<file path="config.mk">
export PLATFORM = asap7
export DESIGN_NAME = wb_cmd_ctl
export DESIGN_NICKNAME = d
export VERILOG_FILES = /design/src/rtl/wb_cmd_ctl.sv
export SDC_FILE = /design/constraint.sdc
export NUM_CORES = 1
export LEC_CHECK = 0
export ABC_AREA = 1
export BUFFER_PORTS_ARGS = -buffer_cell BUFx2_ASAP7_75t_R
export CORE_MARGIN = 2.5
export CORE_UTILIZATION = 53
export CORNER = WC
export DETAILED_ROUTE_END_ITERATION = 10
export GPL_ROUTABILITY_DRIVEN = 0
export GPL_TIMING_DRIVEN = 0
export PLACE_DENSITY_LB_ADDON = 0.08
export SETUP_SLACK_MARGIN = 15.0
export SLEW_MARGIN = 20
export SYNTH_ARGS = -nofsm -noshare
export SYNTH_HDL_FRONTEND = slang
export SYNTH_SLANG_ARGS = --single-unit
</file>
<file path="constraint.sdc">
# times in ps, capacitances in fF
create_clock -name clk -period 755 [get_ports clk]
set_input_delay 113.25 -clock clk [delete_from_list [all_inputs] [get_ports clk]]
set_output_delay 113.25 -clock clk [all_outputs]
set_load 0.5 [all_outputs]
</file>
<file path="src/rtl/wb_cmd_ctl.sv">
// Command controller between the Wishbone slave bridge and the toy SRAM array.
// Define TOYSRAM_CFG_REGS_EN to add the local register window at cmd_adr[27:24] == 4'hF.
module wb_cmd_ctl #(
    parameter int ADR_W  = 10,
    parameter int RD_LAT = 2     // legal range 1..7
) (
    input  logic             clk,
    input  logic             rst,
    input  logic             cmd_val,
    input  logic [31:0]      cmd_adr,
    input  logic             cmd_we,
    input  logic [3:0]       cmd_sel,
    input  logic [31:0]      cmd_dat,
    output logic             rd_ack,
    output logic [31:0]      rd_dat,
    output logic             sram_rd_en,
    output logic             sram_wr_en,
    output logic [ADR_W-1:0] sram_adr,
    output logic [3:0]       sram_wr_sel,
    output logic [31:0]      sram_wr_dat,
    input  logic [31:0]      sram_rd_dat
);

    localparam logic [1:0] S_IDLE    = 2'd0;
    localparam logic [1:0] S_RD_WAIT = 2'd1;
    localparam logic [1:0] S_DRAIN   = 2'd2;

    localparam logic [2:0] LAT_LD   = 3'(RD_LAT);
    localparam logic [2:0] DRAIN_LD = 3'd2;

    logic [1:0]       state_q, state_d;
    logic [2:0]       cnt_q, cnt_d;
    logic             rd_ack_q, rd_ack_d;
    logic [31:0]      rd_dat_q, rd_dat_d;
    logic             sram_rd_en_q, sram_rd_en_d;
    logic             sram_wr_en_q, sram_wr_en_d;
    logic [ADR_W-1:0] sram_adr_q, sram_adr_d;
    logic [3:0]       wr_sel_q, wr_sel_d;
    logic [31:0]      wr_dat_q, wr_dat_d;

    logic        rd_cmd, wr_cmd, win_hit, rd_done;
    logic [31:0] win_rdata;
    logic        unused_adr;

    assign rd_cmd     = cmd_val & ~cmd_we;
    assign wr_cmd     = cmd_val & cmd_we;
    assign rd_done    = (state_q == S_RD_WAIT) && (cnt_q == 3'd0);
    // Upper address bits only alias onto the array.
    assign unused_adr = ^{cmd_adr[31:ADR_W+2], cmd_adr[1:0]};

`ifdef TOYSRAM_CFG_REGS_EN
    logic [31:0] scratch_q, scratch_d;
    logic [31:0] rd_cnt_q, rd_cnt_d;

    assign win_hit = (cmd_adr[27:24] == 4'hF);

    always_comb begin
        win_rdata = 32'h0;
        case (cmd_adr[3:2])
            2'd0:    win_rdata = 32'h5453_524D;
            2'd1:    win_rdata = scratch_q;
            2'd2:    win_rdata = rd_cnt_q;
            default: win_rdata = 32'h0;
        endcase
    end

    always_comb begin
        scratch_d = scratch_q;
        rd_cnt_d  = rd_cnt_q;
        if (wr_cmd && win_hit && cmd_adr[3:2] == 2'd1) begin
            for (int b = 0; b < 4; b++) begin
                if (cmd_sel[b]) scratch_d[8*b +: 8] = cmd_dat[8*b +: 8];
            end
        end
        if (rd_done) rd_cnt_d = rd_cnt_q + 32'd1;
    end

    always_ff @(posedge clk) begin
        if (rst) begin
            scratch_q <= 32'h0;
            rd_cnt_q  <= 32'h0;
        end else begin
            scratch_q <= scratch_d;
            rd_cnt_q  <= rd_cnt_d;
        end
    end
`else
    assign win_hit   = 1'b0;
    assign win_rdata = 32'h0;
`endif

    always_comb begin
        state_d      = state_q;
        cnt_d        = cnt_q;
        rd_ack_d     = 1'b0;
        rd_dat_d     = rd_dat_q;
        sram_rd_en_d = 1'b0;
        sram_wr_en_d = 1'b0;
        sram_adr_d   = sram_adr_q;
        wr_sel_d     = wr_sel_q;
        wr_dat_d     = wr_dat_q;

        // Writes bypass the FSM; bridge duplicates are simply re-issued.
        if (wr_cmd && !win_hit) begin
            sram_wr_en_d = 1'b1;
            sram_adr_d   = cmd_adr[ADR_W+1:2];
            wr_sel_d     = cmd_sel;
            wr_dat_d     = cmd_dat;
        end

        case (state_q)
            S_IDLE: begin
                if (rd_cmd) begin
                    if (win_hit) begin
                        rd_ack_d = 1'b1;
                        rd_dat_d = win_rdata;
                        state_d  = S_DRAIN;
                        cnt_d    = DRAIN_LD;
                    end else begin
                        sram_rd_en_d = 1'b1;
                        sram_adr_d   = cmd_adr[ADR_W+1:2];
                        state_d      = S_RD_WAIT;
                        cnt_d        = LAT_LD;
                    end
                end
            end
            S_RD_WAIT: begin
                if (cnt_q == 3'd0) begin
                    rd_ack_d = 1'b1;
                    rd_dat_d = sram_rd_dat;
                    state_d  = S_DRAIN;
                    cnt_d    = DRAIN_LD;
                end else begin
                    cnt_d = cnt_q - 3'd1;
                end
            end
            // Entered in the ack cycle; the two following duplicate cycles are swallowed.
            S_DRAIN: begin
                if (cnt_q == 3'd0) state_d = S_IDLE;
                else               cnt_d   = cnt_q - 3'd1;
            end
            default: begin
                state_d = S_IDLE;
                cnt_d   = 3'd0;
            end
        endcase
    end

    always_ff @(posedge clk) begin
        if (rst) begin
            state_q      <= S_IDLE;
            cnt_q        <= 3'd0;
            rd_ack_q     <= 1'b0;
            rd_dat_q     <= 32'h0;
            sram_rd_en_q <= 1'b0;
            sram_wr_en_q <= 1'b0;
            sram_adr_q   <= '0;
            wr_sel_q     <= 4'h0;
            wr_dat_q     <= 32'h0;
        end else begin
            state_q      <= state_d;
            cnt_q        <= cnt_d;
            rd_ack_q     <= rd_ack_d;
            rd_dat_q     <= rd_dat_d;
            sram_rd_en_q <= sram_rd_en_d;
            sram_wr_en_q <= sram_wr_en_d;
            sram_adr_q   <= sram_adr_d;
            wr_sel_q     <= wr_sel_d;
            wr_dat_q     <= wr_dat_d;
        end
    end

    assign rd_ack      = rd_ack_q;
    assign rd_dat      = rd_dat_q;
    assign sram_rd_en  = sram_rd_en_q;
    assign sram_wr_en  = sram_wr_en_q;
    assign sram_adr    = sram_adr_q;
    assign sram_wr_sel = wr_sel_q;
    assign sram_wr_dat = wr_dat_q;

endmodule

</file>
<file path="asap7_excerpts/config.mk">
# Some lines of asap7/config.mk
# The design's config.mk overrides what is set with ?=.
export DONT_USE_CELLS          = *x1p*_ASAP7* *xp*_ASAP7*
export DONT_USE_CELLS          += SDF* ICG*
export PLACE_DENSITY ?= 0.60
export MIN_ROUTING_LAYER       ?= M2
export MIN_CLK_ROUTING_LAYER   ?= M4
export MAX_ROUTING_LAYER       ?= M7
</file>
<file path="asap7_excerpts/tech.lef">
# Some lines of asap7/lef/asap7_tech_1x_201209.lef
LAYER M2
  TYPE ROUTING ;
  DIRECTION HORIZONTAL ;
  WIDTH 0.018 ;
  PITCH 0.045 0.036 ;
END M2
LAYER M3
  TYPE ROUTING ;
  DIRECTION VERTICAL ;
  PITCH 0.036 ;
  WIDTH 0.018 ;
END M3
LAYER M4
  TYPE ROUTING ;
  DIRECTION HORIZONTAL ;
  PITCH 0.048 ;
  WIDTH 0.024 ;
END M4
LAYER M5
  TYPE ROUTING ;
  DIRECTION VERTICAL ;
  PITCH 0.048 ;
  WIDTH 0.024 ;
END M5
LAYER M6
  TYPE ROUTING ;
  DIRECTION HORIZONTAL ;
  PITCH 0.064 ;
  WIDTH 0.032 ;
END M6
LAYER M7
  TYPE ROUTING ;
  DIRECTION VERTICAL ;
  PITCH 0.064 ;
  WIDTH 0.032 ;
  TYPE ROUTING ;
  DIRECTION VERTICAL ;
END M7
# Some lines of asap7/lef/asap7sc7p5t_28_R_1x_220121a.lef
SITE asap7sc7p5t
  CLASS CORE ;
  SIZE 0.054 BY 0.270 ;
END asap7sc7p5t
</file>
<file path="asap7_excerpts/setRC.tcl">
# Some lines of asap7/setRC.tcl
# Resistance in kohm and capacitance in fF, per um of wire. Final timing uses extracted values instead.
set_layer_rc -layer M2 -resistance 4.62311E-02 -capacitance 1.84542E-01
set_layer_rc -layer M3 -resistance 3.63251E-02 -capacitance 1.53955E-01
set_layer_rc -layer M4 -resistance 2.03083E-02 -capacitance 1.89434E-01
set_layer_rc -layer M5 -resistance 1.93005E-02 -capacitance 1.71593E-01
set_layer_rc -layer M6 -resistance 1.18619E-02 -capacitance 1.76146E-01
set_layer_rc -layer M7 -resistance 1.25311E-02 -capacitance 1.47030E-01
set_wire_rc -signal -resistance 3.23151E-02 -capacitance 1.73323E-01
set_wire_rc -clock -resistance 5.13971E-02 -capacitance 1.44549E-01
</file>
<file path="asap7_excerpts/cells.lib">
/* An excerpt, not the whole library; the values are those that the flow read. Cells: for some kinds
   of gate, the type with the most instances after synthesis of run 1. Some cells of the worst setup
   path after synthesis of run 1 are included. Delay tables are given for some arcs of that path,
   cut to the rows and columns near its slews and loads. Where several tables fit an arc's edges,
   the slowest sets its delay; tables that set no delay on this path are left out. Units and nominal
   conditions, the same in each file, are given once. Everything else is left out. */
/* asap7/lib/NLDM/asap7sc7p5t_AO_RVT_SS_nldm_211120.lib.gz */
library (asap7sc7p5t_AO_RVT_SS_nldm_211120) {
  delay_model : table_lookup;
  capacitive_load_unit (1,ff);
  leakage_power_unit : "1pW";
  time_unit : "1ps";
  voltage_unit : "1V";
  nom_temperature : 100;
  nom_voltage : 0.63;
  operating_conditions (PVT_0P63V_100C) {
    process : 1;
    temperature : 100;
    voltage : 0.63;
  }
  lu_table_template (delay_template_7x7_x1) {
    variable_1 : input_net_transition;
    variable_2 : total_output_net_capacitance;
  }
  cell (AOI21x1_ASAP7_75t_R) {
    area : 0.11664;
    pin (Y) {
      direction : output;
      function : "(!A1 * !B) + (!A2 * !B)";
      timing () {
        related_pin : "B";
        timing_sense : negative_unate;
        timing_type : combinational;
        when : "(A1 * !A2)";
        cell_rise (delay_template_7x7_x1) {
          index_1 ("20, 40");
          index_2 ("0.36, 0.72");
          values ( \
            "17.0664, 19.4792", \
            "21.4104, 24.5949" \
          );
        }
      }
    }
    pin (A1) {
      direction : input;
      capacitance : 1.02945;
      rise_capacitance : 1.02081;
      fall_capacitance : 1.02945;
    }
    pin (A2) {
      direction : input;
      capacitance : 0.885352;
      rise_capacitance : 0.885352;
      fall_capacitance : 0.883103;
    }
    pin (B) {
      direction : input;
      capacitance : 1.06635;
      rise_capacitance : 1.06635;
      fall_capacitance : 1.06424;
    }
  }
}
/* asap7/lib/NLDM/asap7sc7p5t_INVBUF_RVT_SS_nldm_220122.lib.gz */
library (asap7sc7p5t_INVBUF_RVT_SS_nldm_211120) {
  lu_table_template (delay_template_7x7_x1) {
    variable_1 : input_net_transition;
    variable_2 : total_output_net_capacitance;
  }
  cell (BUFx2_ASAP7_75t_R) {
    area : 0.0729;
    leakage_power () {
      value : 1885.9;
    }
    pin (Y) {
      direction : output;
      function : "A";
      timing () {
        related_pin : "A";
        timing_sense : positive_unate;
        timing_type : combinational;
        cell_rise (delay_template_7x7_x1) {
          index_1 ("20, 40");
          index_2 ("5.76, 11.52");
          values ( \
            "44.8399, 63.53", \
            "51.6744, 70.2806" \
          );
        }
      }
    }
    pin (A) {
      direction : input;
      capacitance : 0.5065;
      rise_capacitance : 0.5065;
      fall_capacitance : 0.506375;
    }
  }
  cell (BUFx3_ASAP7_75t_R) {
    area : 0.08748;
    pin (Y) {
      direction : output;
      function : "A";
      timing () {
        related_pin : "A";
        timing_sense : positive_unate;
        timing_type : combinational;
        cell_fall (delay_template_7x7_x1) {
          index_1 ("5, 10");
          index_2 ("2.88, 5.76, 11.52");
          values ( \
            "28.1881, 33.8516, 43.8214", \
            "29.8185, 35.4588, 45.4512" \
          );
        }
      }
    }
    pin (A) {
      direction : input;
      capacitance : 0.587707;
      rise_capacitance : 0.587656;
      fall_capacitance : 0.587707;
    }
  }
  cell (BUFx4f_ASAP7_75t_R) {
    area : 0.11664;
    pin (Y) {
      direction : output;
      function : "A";
      timing () {
        related_pin : "A";
        timing_sense : positive_unate;
        timing_type : combinational;
        cell_rise (delay_template_7x7_x1) {
          index_1 ("20, 40, 80, 160");
          index_2 ("11.52, 23.04");
          values ( \
            "43.5841, 62.3185", \
            "50.2583, 69.0199", \
            "60.1132, 78.9645", \
            "74.0234, 92.7523" \
          );
        }
      }
    }
    pin (A) {
      direction : input;
      capacitance : 0.948612;
      rise_capacitance : 0.948612;
      fall_capacitance : 0.947817;
    }
  }
  cell (INVx1_ASAP7_75t_R) {
    area : 0.04374;
    leakage_power () {
      value : 707.158;
    }
    pin (Y) {
      direction : output;
      function : "!A";
    }
    pin (A) {
      direction : input;
      capacitance : 0.578766;
      rise_capacitance : 0.578766;
      fall_capacitance : 0.578112;
    }
  }
  cell (INVx2_ASAP7_75t_R) {
    area : 0.05832;
    pin (Y) {
      direction : output;
      function : "!A";
      timing () {
        related_pin : "A";
        timing_sense : negative_unate;
        timing_type : combinational;
        cell_rise (delay_template_7x7_x1) {
          index_1 ("20, 40");
          index_2 ("1.44, 2.88, 5.76, 11.52");
          values ( \
            "14.43, 19.3887, 28.6687, 47.0249", \
            "19.1038, 26.0429, 36.1645, 54.5015" \
          );
        }
      }
    }
    pin (A) {
      direction : input;
      capacitance : 1.10936;
      rise_capacitance : 1.10936;
      fall_capacitance : 1.10765;
    }
  }
}
/* asap7/lib/NLDM/asap7sc7p5t_OA_RVT_SS_nldm_211120.lib.gz */
library (asap7sc7p5t_OA_RVT_SS_nldm_211120) {
  lu_table_template (delay_template_7x7_x1) {
    variable_1 : input_net_transition;
    variable_2 : total_output_net_capacitance;
  }
  cell (OAI21x1_ASAP7_75t_R) {
    area : 0.11664;
    pin (Y) {
      direction : output;
      function : "(!A1 * !A2) + (!B)";
      timing () {
        related_pin : "B";
        timing_sense : negative_unate;
        timing_type : combinational;
        when : "(!A1 * A2)";
        cell_fall (delay_template_7x7_x1) {
          index_1 ("40, 80");
          index_2 ("0.72, 1.44");
          values ( \
            "21.2404, 25.5968", \
            "27.8851, 33.9448" \
          );
        }
      }
    }
    pin (A1) {
      direction : input;
      capacitance : 1.02824;
      rise_capacitance : 1.02824;
      fall_capacitance : 1.01848;
    }
    pin (A2) {
      direction : input;
      capacitance : 0.874367;
      rise_capacitance : 0.874367;
      fall_capacitance : 0.872499;
    }
    pin (B) {
      direction : input;
      capacitance : 1.16756;
      rise_capacitance : 1.16664;
      fall_capacitance : 1.16756;
    }
  }
}
/* asap7/lib/NLDM/asap7sc7p5t_SEQ_RVT_SS_nldm_220123.lib */
library (asap7sc7p5t_SEQ_RVT_SS_nldm_220123) {
  cell (DFFHQNx1_ASAP7_75t_R) {
    area : 0.2916;
    leakage_power () {
      value : 3148.24;
    }
    pin (QN) {
      direction : output;
      function : "IQN";
    }
    pin (CLK) {
      direction : input;
      capacitance : 0.446638;
      rise_capacitance : 0.446567;
      fall_capacitance : 0.446638;
    }
    pin (D) {
      direction : input;
      capacitance : 0.524726;
      rise_capacitance : 0.524726;
      fall_capacitance : 0.518657;
    }
    ff (IQN,IQNN) {
      clocked_on : "CLK";
      next_state : "!D";
    }
  }
}
</file>
* After elaboration in Yosys (flattened, before gate mapping)
Index checks and enable logic that the tools add are counted.
** Operators by class
- Reduce and logical (&&, ||, !) cells :: 7
- Bitwise gates (word level) :: 5
- Mux-type cells :: 14
- Eq/ne operators :: 6
- Add/sub/neg operators :: 1
** Operator list (number)
- 10-bit 2-to-1 mux :: 3
- 3-bit 2-to-1 mux :: 3
- 3-bit case mux with 3 select lines :: 1
- 2-bit 2-to-1 mux :: 3
- 2-bit inequality test (second input constant) :: 3
- 2-bit case mux with 3 select lines :: 1
- 2-bit AND reduction :: 2
- 2-bit OR reduction :: 2
- 3-bit zero test :: 1
- 1-bit 2-to-1 mux :: 3
- 1-bit inverter :: 3
- 3-bit AND reduction :: 1
- 3-bit by 1-bit subtractor with 3-bit output (second input constant) :: 1
- 1-bit bitwise AND :: 2
- 2-bit by 1-bit == test with 1-bit output (second input constant) :: 1
- 2-bit == test (second input constant) :: 1
- 2-bit zero test :: 1
- 2-bit by 1-bit inequality test with 1-bit output (second input constant) :: 1
** Storage, ports and cells
- Bits of input ports :: 104
- Flip-flop bits (word level) :: 86
- Logic and storage cells :: 42
- Output and inout port bits :: 81

* Depth between registers and ports, before layout
Gate-level depths: netlist of run 1.
- Depth in word-level cells :: 4
- Depth in mapped cells :: 7
- Gate-level depth less buffers :: 7

* Worst setup path before layout of run 1
No wires, ideal clock.
- Path kind :: input port to flip-flop
- Start :: input port rst
- End :: register rd_dat_q[0] (netlist: rd_dat[0])
- Required time :: 725.0 ps
- Slack :: 397.4 ps
- Cell stages on the path :: 6
- Buffers on the path :: 3
- Arrival :: 327.7 ps
- Library setup time :: 30.0 ps
- Path through :: BUFx3 > INVx2 > BUFx2 > BUFx4f > OAI21x1 > AOI21x1
** RTL lines
- from (decl) :: RTL line 8 : input logic rst,
- to (signal assigned) :: RTL line 164 : rd_dat_q <= rd_dat_d;
- to (decl) :: RTL line 34 : logic [31:0] rd_dat_q, rd_dat_d;

* Final worst setup path of run 1
- Start :: register cnt_q[1]
- End :: register rd_dat_q[1] (netlist: rd_dat[1])
** On the way
- Word-level cells in the longest chain between the ends :: 2
** RTL lines
- from (decl) :: RTL line 32 : logic [2:0] cnt_q, cnt_d;
- from (signal assigned) :: RTL line 162 : cnt_q <= cnt_d;
- 3-bit zero test :: RTL line 128 : if (cnt_q == 3'd0) begin
- 2-bit AND reduction (no line)
Every way passes these cells.
A chain may end at the register's enable or synchronous reset.

* The excerpt's cells in the synthesized netlist of run 1
** Instances and area
- INVx1 :: number 89, area 3.893 µm²
- DFFHQNx1 :: number 86, area 25.078 µm²
- BUFx2 :: number 49, area 3.572 µm²
- AOI21x1 :: number 44, area 5.132 µm²
- OAI21x1 :: number 36, area 4.199 µm²
- BUFx3 :: number 5, area 0.437 µm²
- BUFx4f :: number 4, area 0.467 µm²
- INVx2 :: number 2, area 0.117 µm²
- other types (12) :: number 112, area 11.562 µm²
- total :: number 427, area 54.456 µm²

* Cell delays on the worst setup path before layout of run 1
No wires, ideal clock.
** Launch
- Path kind :: input port to flip-flop
- Arrival at the input port :: 113.2 ps
** Arcs
- BUFx3 :: timing arc A->Y, edge in and out fall->fall, slew at the input 0.0 ps, fanout 4, load capacitance 3.82 fF, arc delay 28.4 ps
- INVx2 :: timing arc A->Y, edge in and out fall->rise, slew at the input 20.3 ps, fanout 10, load capacitance 4.55 fF, arc delay 24.9 ps
- BUFx2 :: timing arc A->Y, edge in and out rise->rise, slew at the input 36.0 ps, fanout 10, load capacitance 8.63 fF, arc delay 59.6 ps
- BUFx4f :: timing arc A->Y, edge in and out rise->rise, slew at the input 66.5 ps, fanout 10, load capacitance 11.67 fF, arc delay 57.0 ps
- OAI21x1 :: timing arc B->Y, edge in and out rise->fall, slew at the input 47.9 ps, fanout 1, load capacitance 1.06 fF, arc delay 24.8 ps
- AOI21x1 :: timing arc B->Y, edge in and out fall->rise, slew at the input 26.4 ps, fanout 1, load capacitance 0.52 fF, arc delay 19.7 ps
** At the end point
- Arrival :: 327.7 ps
- Required time :: 725.0 ps
- Slack :: 397.4 ps

==> key figures, run 1 <==
Status
  – Run status: finished clean

Power and ir drop
  – Comb pwr share: 18.9%
  – Sequential share of power: approximately half
  – Pwr Total: around 230 µW
  – Clock Power Share: 29.6%
  – Switching Fraction: approximately 25%
  – Power per Cell Area: ~3300 mW/mm²
  – Max IR drop VDD: about 1600 µV
  – Net Switching: 58.7 µW
  – Cell Int Power: roughly 170 µW
  – P_leak: 901 nW

Worst hold path
  – Worst Hold End: rd_dat[17]
  – Hold depth: 3
  – Hold path start: sram_rd_dat[17]
  – Min-delay worst type: primary input to flip-flop

Yosys
  – Sequential element share of the synthesized area: 46.1%
  – Synth Net Count: 531
  – Synth cell count leaders: INVx1, DFFHQNx1, BUFx2
  – Main synth FF type: DFFHQNx1
  – Cell accounting for the most synthesized area: DFFHQNx1
  – Mapped Cells: between 400 and 500
  – Most common cell in the netlist: INVx1
  – Share of the synthesized area in the top cell type: 46.1%
  – Synth area leaders: DFFHQNx1, AOI21x1, OA211x2, OAI21x1, INVx1
  – Ys Warns: 1
  – Average size of a mapped cell: 0.128 µm²
  – Mapped Area: 54.5 µm²
  – Netlist cell types: 20
  – Fraction of registers with async set/reset: 0%
  – Synth Register Bits: 86

Global routing
  – Vias in the first global route: 3886
  – GRT Total Usage: 6.82%
  – First-pass GRT wire length: 1.99 mm
  – GR Overflow Total: 0
  – Largest net degree at the start of global routing: 14

Clocking
  – CTS tree: built
  – Root Driver: BUFx2
  – Hold buffers post-CTS: 0
  – Clock Sinks: 86
  – Post-CTS Setup Bufs: 0
  – H-tree depth: 3
  – Cts repair resizes: 0
  – Clock Path Buffers: 2
  – Skew-Pair Late Insertion Delay: 98 ps
  – TritonCTS Buffers: 9
  – Clock transition at path regs: roughly 62 ps

Worst setup path
  – CP Launch Type: flip-flop
  – Reg2Reg Setup Slack: 393 ps
  – Reg-to-Reg End: rd_dat[1]
  – CP Class: flip-flop to flip-flop
  – Crit end category: flip-flop
  – Crit path DAT: approximately 440 ps
  – Reg2Reg Launch Point: cnt_q[1]
  – Worst Path Max Fanout: 10
  – Worst R2R Path Depth: 6
  – Worst EP required: 831 ps

Final layout
  – Utilization after layout: 71.5%
  – Layout Cells excl Fill: 676
  – Antenna cells: 0
  – Synth-to-layout area growth: 28.9%
  – Final nets: 703
  – Share of layout cells above drive strength 1: between 40% and 50%

Floorplanning
  – Initial Utilization: 55.5%
  – Ports: 185
  – Die Y: 15.1 µm
  – Core area: 98.2 µm²
  – DIE WIDTH: 15.1 µm
  – Row count: 36
  – Die Area: ~230 µm²

Drt
  – # DRC: 0
  – Final ANT Viol Nets: 0
  – Via-to-Cell Ratio: between 5 and 6
  – Final wirelength: 1.29 mm
  – Routed len/inst: 1.91 µm
  – DR iter-0 viols: 88
  – DR vias: slightly below 4000
  – Drt pass-1 iters: 2

Place
  – Post-Place Cells: 660
  – IO buf count: roughly 160
  – Dpl hpwl: approximately 1.1 mm

Timing
  – Max-slew violations: 0
  – Slew Limit Headroom: approximately 73%
  – RSZ-0062 raised after global routing: false
  – Setup TNS: 0 ps
  – Max Clock Skew: about 9.1 ps
  – Setup-failing EPs final: 0
  – Tmin final: 362 ps
  – Post-route clock period utilization: 48.0%
  – Fmax: about 2800 MHz
  – Final hold viol count: 0
  – Slew @ Worst Pin: ~85 ps

Flow run
  – Max-Cap Viols: 0
-- cell usage in the layout, fill, tap and decap left out, types with 5 or more instances in the layout --
master	instances
AOI21x1	44
BUFx2	220
BUFx3	5
BUFx4f	7
DFFHQNx1	86
INVx1	89
NAND2x1	41
NOR2x1	10
OA211x2	36
OA21x2	10
OAI21x1	36
-- worst max-delay path by stage --
stage,end,start,slack (ps)
floorplan,rd_dat[0],rst,397
global placement,rd_dat[29],rst,368
detailed placement,rd_dat[1],rst,365
CTS,sram_adr[4],sram_adr[4],388
global route,rd_dat[15],rd_dat[15],373
finish,rd_dat[1],cnt_q[1],393
-- layout make-up --
cell class	count	area (µm²)
Fill cell	554	27.9
Sequential cell	86	25.1
Multi-Input combinational cell	189	20.5
Timing Repair Buffer	161	11.7
Buffer	61	4.91
Inverter	91	4.01
Tap cell	72	2.10
Clock buffer	16	1.92
-- worst max-delay path: stages (launching register included) --
cell and delay (ps):
DFFHQNx1 118, NAND3x2 49, INVx2 23, NAND2x2 45, BUFx4f 57, OAI21x1 23
AOI21x1 22
-- kinds of logic (layout without fill, tap and decap cells) --
group                  Yosys count  after routing  synth area share [%]
AO/OA/AOI/OAI                  129            129                  27.2
XOR/XNOR                         1              1                 0.295
buffers and inverters          152            329                  16.4
flip-flops                      86             86                  46.1
AND/OR/NAND/NOR                 59             59                  10.1
-- power groups by stage --
stage	clock network (mW)	registers, mW	logic (mW)
2_1_floorplan	0	0.124	0.0279
3_3_place_gp	0	0.125	0.0443
5_1_grt	0.0736	0.121	0.0471
3_5_place_dp	0	0.125	0.0448
6_report	0.0691	0.120	0.0441
4_1_cts	0.0702	0.120	0.0450
-- per-layer routing --
metal / vias up / track usage (%) / routed length (µm)
M7: - / 0 / 0
M6: 0 / 0 / 0
M5: 0 / 4.50 / 137
M4: 99 / 5.50 / 202
M3: 241 / 11.3 / 504
M2: 1979 / 12.8 / 448
M1: 1644 / - / -
-- registers in the layout (all words and copies together) (netlist names) --
name	flops
sram_wr_dat	32
rd_dat	32
sram_wr_sel	4
rd_ack	1
sram_wr_en	1
state_q	2
sram_adr	10
cnt_q	3
sram_rd_en	1
-- through the flow --
step	hold slack, ps	worst slack (ps)	area [µm²]
6_report	34.4	393	70.2
5_1_grt	21.5	373	70.2
4_1_cts	30.2	388	70.2
3_5_place_dp	78.3	365	68.3
3_3_place_gp	76.9	368	68.3
2_1_floorplan	75.5	397	54.5
No activity file was read; power rests on OpenSTA's default activity.
==> inputs of run 2 (changes only) <==
--- a/config.mk
+++ b/config.mk
@@ -8,7 +8,7 @@
 export ABC_AREA = 1
 export BUFFER_PORTS_ARGS = -buffer_cell BUFx2_ASAP7_75t_R
 export CORE_MARGIN = 2.5
-export CORE_UTILIZATION = 53
+export CORE_UTILIZATION = 44
 export CORNER = WC
 export DETAILED_ROUTE_END_ITERATION = 10
 export GPL_ROUTABILITY_DRIVEN = 0
==> constraint.sdc (replaced) <==
# times in ps, capacitances in fF
create_clock -name clk -period 330 [get_ports clk]
set_input_delay 49.5 -clock clk [delete_from_list [all_inputs] [get_ports clk]]
set_output_delay 49.5 -clock clk [all_outputs]
set_load 0.5 [all_outputs]
==> key figures, run 2 (synthesized netlist as in run 1, its figures left out) <==
Final layout
  – Register area: approximately 25 µm²
  – Synth-to-layout area growth: 38.3%
  – Most frequent cells in the layout: BUFx2, INVx1, DFFHQNx1
  – Antenna cells: 0
  – Commonest non-fill, non-tap cell in the layout: BUFx2
  – Final nets: 765
  – Number of fill cells: about 660
  – Layout Cells excl Fill: 741
  – Area occupied by multi-input gates: 20.7 µm²
  – Share of layout cells above drive strength 1: 53.4%
  – Design area: 75.3 µm²

Clocking
  – CTS tree: built
  – Root Driver: BUFx4
  – Clock Sinks: 86
  – Clock Path Buffers: 2
  – H-tree depth: 3
  – Skew-Pair Late Insertion Delay: between 90 and 100 ps
  – TritonCTS Buffers: 9
  – Clock transition at path regs: 34 ps

Drt
  – M3 Wirelength: 580 µm
  – Final wirelength: 1.38 mm
  – DR iter-0 viols: 88
  – Via-to-Cell Ratio: 5.59
  – Routed wl M4: 205 µm
  – Final ANT Viol Nets: 0
  – Routed len/inst: 1.87 µm
  – DR vias: approximately 4100
  – # DRC: 0
  – M2 Routed Length: between 400 and 500 µm
  – Drt pass-1 iters: 2

Worst setup path
  – Worst EP required: 399 ps
  – Crit end category: flip-flop
  – Reg-to-Reg End: rd_dat[8]
  – Reg2Reg Setup Slack: 14 ps
  – Crit path DAT: about 390 ps
  – Worst Path Max Fanout: 6
  – Worst R2R Path Depth: 8
  – CP Class: flip-flop to flip-flop
  – Reg2Reg Launch Point: cnt_q[0]
  – CP Launch Type: flip-flop

Power and ir drop
  – Pwr Total: 505 µW
  – Power per Cell Area: roughly 6700 mW/mm²
  – P_leak: 990 nW
  – Max IR drop VDD: 4280 µV

Global routing
  – GRT Total Usage: about 6.4%
  – Vias in the first global route: 4175
  – Largest net degree at the start of global routing: 12
  – GR Overflow Total: 0
  – First-pass GRT wire length: 2.12 mm

Timing
  – Final hold viol count: 0
  – Tmin final: 316 ps
  – Final worst slack: 13.6 ps
  – Post-route clock period utilization: between 90% and 100%
  – Slew Limit Headroom: 72.7%
  – Setup-failing EPs final: 0
  – Max-slew violations: 0
  – RSZ-0062 raised after global routing: true
  – Fmax: 3160 MHz
  – Hold Slack: roughly 13 ps
  – Max Clock Skew: 5.95 ps
  – Slew @ Worst Pin: 87.5 ps

Place
  – IO buf count: approximately 160
  – Dpl hpwl: 1.09 mm
  – Placed cell areas: between 60 and 70 µm²
  – Post-Place Cells: ~670
  – Pre-CTS setup slack: -17.5 ps

Worst hold path
  – Hold depth: 4
  – Worst Hold End: rd_dat[22]
  – Hold path start: sram_rd_dat[22]
  – Min-delay worst type: primary input to flip-flop

Floorplanning
  – Die Y: 16.1 µm
  – Row count: 40
  – Core area: 120 µm²
  – Initial Utilization: a little under half
  – Die Area: ~260 µm²
  – DIE WIDTH: roughly 16 µm
  – Ports: 185

Status
  – Run status: finished clean

Flow run
  – Max-Cap Viols: 0
-- run 2: through the flow --
stage,TNS (ps),utilization [%]
5_1_grt,0,63.0
3_3_place_gp,-372,57.4
2_1_floorplan,0,-
3_5_place_dp,-452,57.4
4_1_cts,0,62.2
6_report,0,63.0
-- run 2: worst max-delay path, stage by stage (launching register included) --
cell and delay (ps):
DFFHQNx1 84, BUFx6f 34, NAND3x2 27, INVx3 22, NAND2x2 22, BUFx6f 35, BUFx6f 30, OAI21x1 17
AOI21x1 20
-- run 2: how the worst max path moves through the flow --
stage	to	slack, ps	from	depth (start not counted)
2_1_floorplan	rd_dat[0]	6	cnt_q[1]	6
3_3_place_gp	rd_dat[2]	-15	cnt_q[1]	6
3_5_place_dp	rd_dat[2]	-18	cnt_q[1]	6
4_1_cts	rd_dat[3]	6	state_q[1]	7
5_1_grt	cnt_q[2]	0.7	state_q[0]	7
6_report	rd_dat[8]	14	cnt_q[0]	8
-- run 2: cell type report --
cell class	instances	share of cell area (%)
buffer	61	6.83
clock buffer	11	1.41
inverter	91	5.38
multi-input combinational	190	27.5
sequential	86	33.3
tap	80	3.10
timing repair buffer	222	22.5
-- run 2: what timing repair did --
item                                    CTS  global route
endpoints found under the hold margin    42             0
gates cloned                              3             1
hold buffers                             43             0
endpoints found under the setup margin   40            40
setup buffers                            10             5
gates resized for setup                  15             9
pin swaps                                 3            16
-- run 2: routing by layer --
layer	global-route usage (%)	vias up	share of wire [%]
M6	0	0	0
M1	-	1765	-
M5	3.91	0	8.8
M3	11.2	237	42
M7	0	-	0
M4	5.21	94	15
M2	11.7	2047	34
-- run 2: where the power goes --
group	internal (mW)	total [mW]	switching [mW]
combinational	0.0660	0.116	0.0494
clock	0.0432	0.114	0.0706
sequential	0.264	0.276	0.0114
total	0.373	0.505	0.131
==> inputs of run 3 (changes only) <==
--- a/config.mk
+++ b/config.mk
@@ -7,7 +7,7 @@
 export LEC_CHECK = 0
 export ABC_AREA = 1
 export BUFFER_PORTS_ARGS = -buffer_cell BUFx2_ASAP7_75t_R
-export CORE_MARGIN = 2.5
+export CORE_MARGIN = 1.5
 export CORE_UTILIZATION = 44
 export CORNER = WC
 export DETAILED_ROUTE_END_ITERATION = 10
==> key figures, run 3 (synthesized netlist as in run 1, its figures left out) <==
Status
  – Run status: finished clean

Floorplanning
  – Initial Utilization: 45.5%
  – Ports: 185
  – Row count: 40
  – Core area: 120 µm²
  – Die Area: between 150 and 200 µm²
  – Die Y: 14.1 µm
  – DIE WIDTH: about 14 µm

Global routing
  – Vias in the first global route: around 4200
  – First-pass GRT wire length: 1.94 mm
  – GR Overflow Total: 0
  – GRT Total Usage: roughly 7.6%
  – Largest net degree at the start of global routing: 13

Worst hold path
  – Worst Hold End: rd_dat[18]
  – Min-delay worst type: primary input to flip-flop
  – Hold path start: sram_rd_dat[18]
  – Hold depth: 4

Worst setup path
  – Cell-by-cell trace of the critical path: BUFx6f, NAND3x2, INVx3, NAND2x2, BUFx6f, BUFx6f, OAI21x1, AOI21x1
  – Reg2Reg Launch Point: cnt_q[0]
  – CP Launch Type: flip-flop
  – Reg2Reg Setup Slack: 18 ps
  – Crit end category: flip-flop
  – Slowest stage delay, CP: approximately 85 ps
  – Worst Path Max Fanout: 6
  – CP Class: flip-flop to flip-flop
  – Most used cell, CP: BUFx6f
  – Worst EP required: 400 ps
  – Reg-to-Reg End: rd_dat[26]
  – Slowest-stage cell, CP: DFFHQNx1
  – Crit path DAT: 382 ps
  – Critical path origin: cnt_q[0]
  – Worst R2R Path Depth: 8

Place
  – Pre-CTS setup slack: -17.2 ps
  – Placed cell areas: just under 70 µm²
  – Dpl hpwl: around 930 µm
  – IO buf count: 161

Timing
  – Slew Limit Headroom: 71.2%
  – RSZ-0062 raised after global routing: true
  – Max-slew violations: 0
  – Setup TNS: 0 ps
  – Final hold viol count: 0
  – Fmax: between 3000 and 4000 MHz
  – Slew @ Worst Pin: 92.2 ps
  – Final worst slack: about 18 ps
  – Setup-failing EPs final: 0
  – Tmin final: 312 ps
  – Post-route clock period utilization: between 90 and 100%
  – Max Clock Skew: approximately 5.7 ps

Final layout
  – Synth-to-layout area growth: 39.1%
  – Utilization after layout: between 60% and 70%
  – Design area: roughly 76 µm²
  – Most frequent cells in the layout: BUFx2, INVx1, DFFHQNx1
  – Commonest non-fill, non-tap cell in the layout: BUFx2
  – Number of fill cells: 664
  – Share of layout cells above drive strength 1: 54.0%
  – Final nets: between 700 and 800
  – Antenna cells: 0

Clocking
  – Root Driver: BUFx4
  – H-tree depth: 3
  – CTS tree: built
  – Skew-Pair Late Insertion Delay: 92 ps
  – Clock Path Buffers: 2
  – Clock Sinks: 86
  – Clock transition at path regs: 37 ps
  – TritonCTS Buffers: 9

Power and ir drop
  – Max IR drop VDD: 4490 µV
  – Pwr Total: 529 µW
  – Power per Cell Area: 6980 mW/mm²
  – P_leak: 998 nW

Drt
  – Drt pass-1 iters: 4
  – DR vias: approximately 4200
  – Final wirelength: roughly 1.2 mm
  – Routed len/inst: 1.62 µm
  – DR iter-0 viols: 60
  – Via-to-Cell Ratio: roughly 5.6
  – # DRC: 0
  – Final ANT Viol Nets: 0

Flow run
  – Max-Cap Viols: 0
## run 3: changes by cell type in the layout (fill, tap and decap cells not counted), sizes merged
cell,change
BUF,+6
## run 3: critical path: cells and delay by family, from the launching register on
kind	cells	cell delay (ps)
flops	1	85
compound gates	2	39
buf+inv	4	116
simple gates	2	47
## run 3: timing repair
| item | 4_1_cts | 5_1_grt |
|---|---|---|
| endpoints found under the setup margin | 40 | 44 |
| hold endpoints to repair | 42 | 0 |
| gates resized for setup | 13 | 11 |
| setup buffers | 13 | 5 |
| pin swaps | 5 | 5 |
| hold buffers | 43 | 0 |
| cloned | 3 | 0 |
## run 3: cell type report
cell class,count,area (µm²),area share [%]
plain buffers,61,5.15,6.79
inverters,91,4.05,5.35
repair buffers,224,16.8,22.2
well taps,80,2.33,3.08
flip-flops and latches,86,25.1,33.1
multi-input cells,190,20.8,27.4
clock buffers,15,1.57,2.08
## run 3: how the worst max path moves through the flow
| stage | endpoint | slack (ps) |
|---|---|---|
| 2_1_floorplan | rd_dat[0] | 6 |
| 3_3_place_gp | rd_dat[28] | -14 |
| 3_5_place_dp | rd_dat[0] | -17 |
| 4_1_cts | cnt_q[0] | 14 |
| 5_1_grt | rd_dat[15] | 7 |
| 6_report | rd_dat[26] | 18 |
## run 3: stage by stage
step	hold slack (ps)	std cells
2_1_floorplan	58.8	427
3_3_place_gp	77.0	668
3_5_place_dp	77.9	668
4_1_cts	6.44	742
5_1_grt	3.78	747
6_report	11.3	747
## run 3: routing by layer
layer  track usage (%)  part of all wire (%)  wire length (µm)  up-vias
M1                   -                     -                 -     1772
M2                16.2                    38               457     2103
M3                13.3                    43               519      233
M4                4.21                    12               140       97
M5                4.18                   7.9                96        0
M6                   0                     0                 0        0
M7                   0                     0                 0        -
## run 3: report_power, final
part	internal (mW)	switching, mW	total [mW]
clock network	0.0637	0.0744	0.138
registers	0.264	0.0114	0.275
logic	0.0655	0.0489	0.115
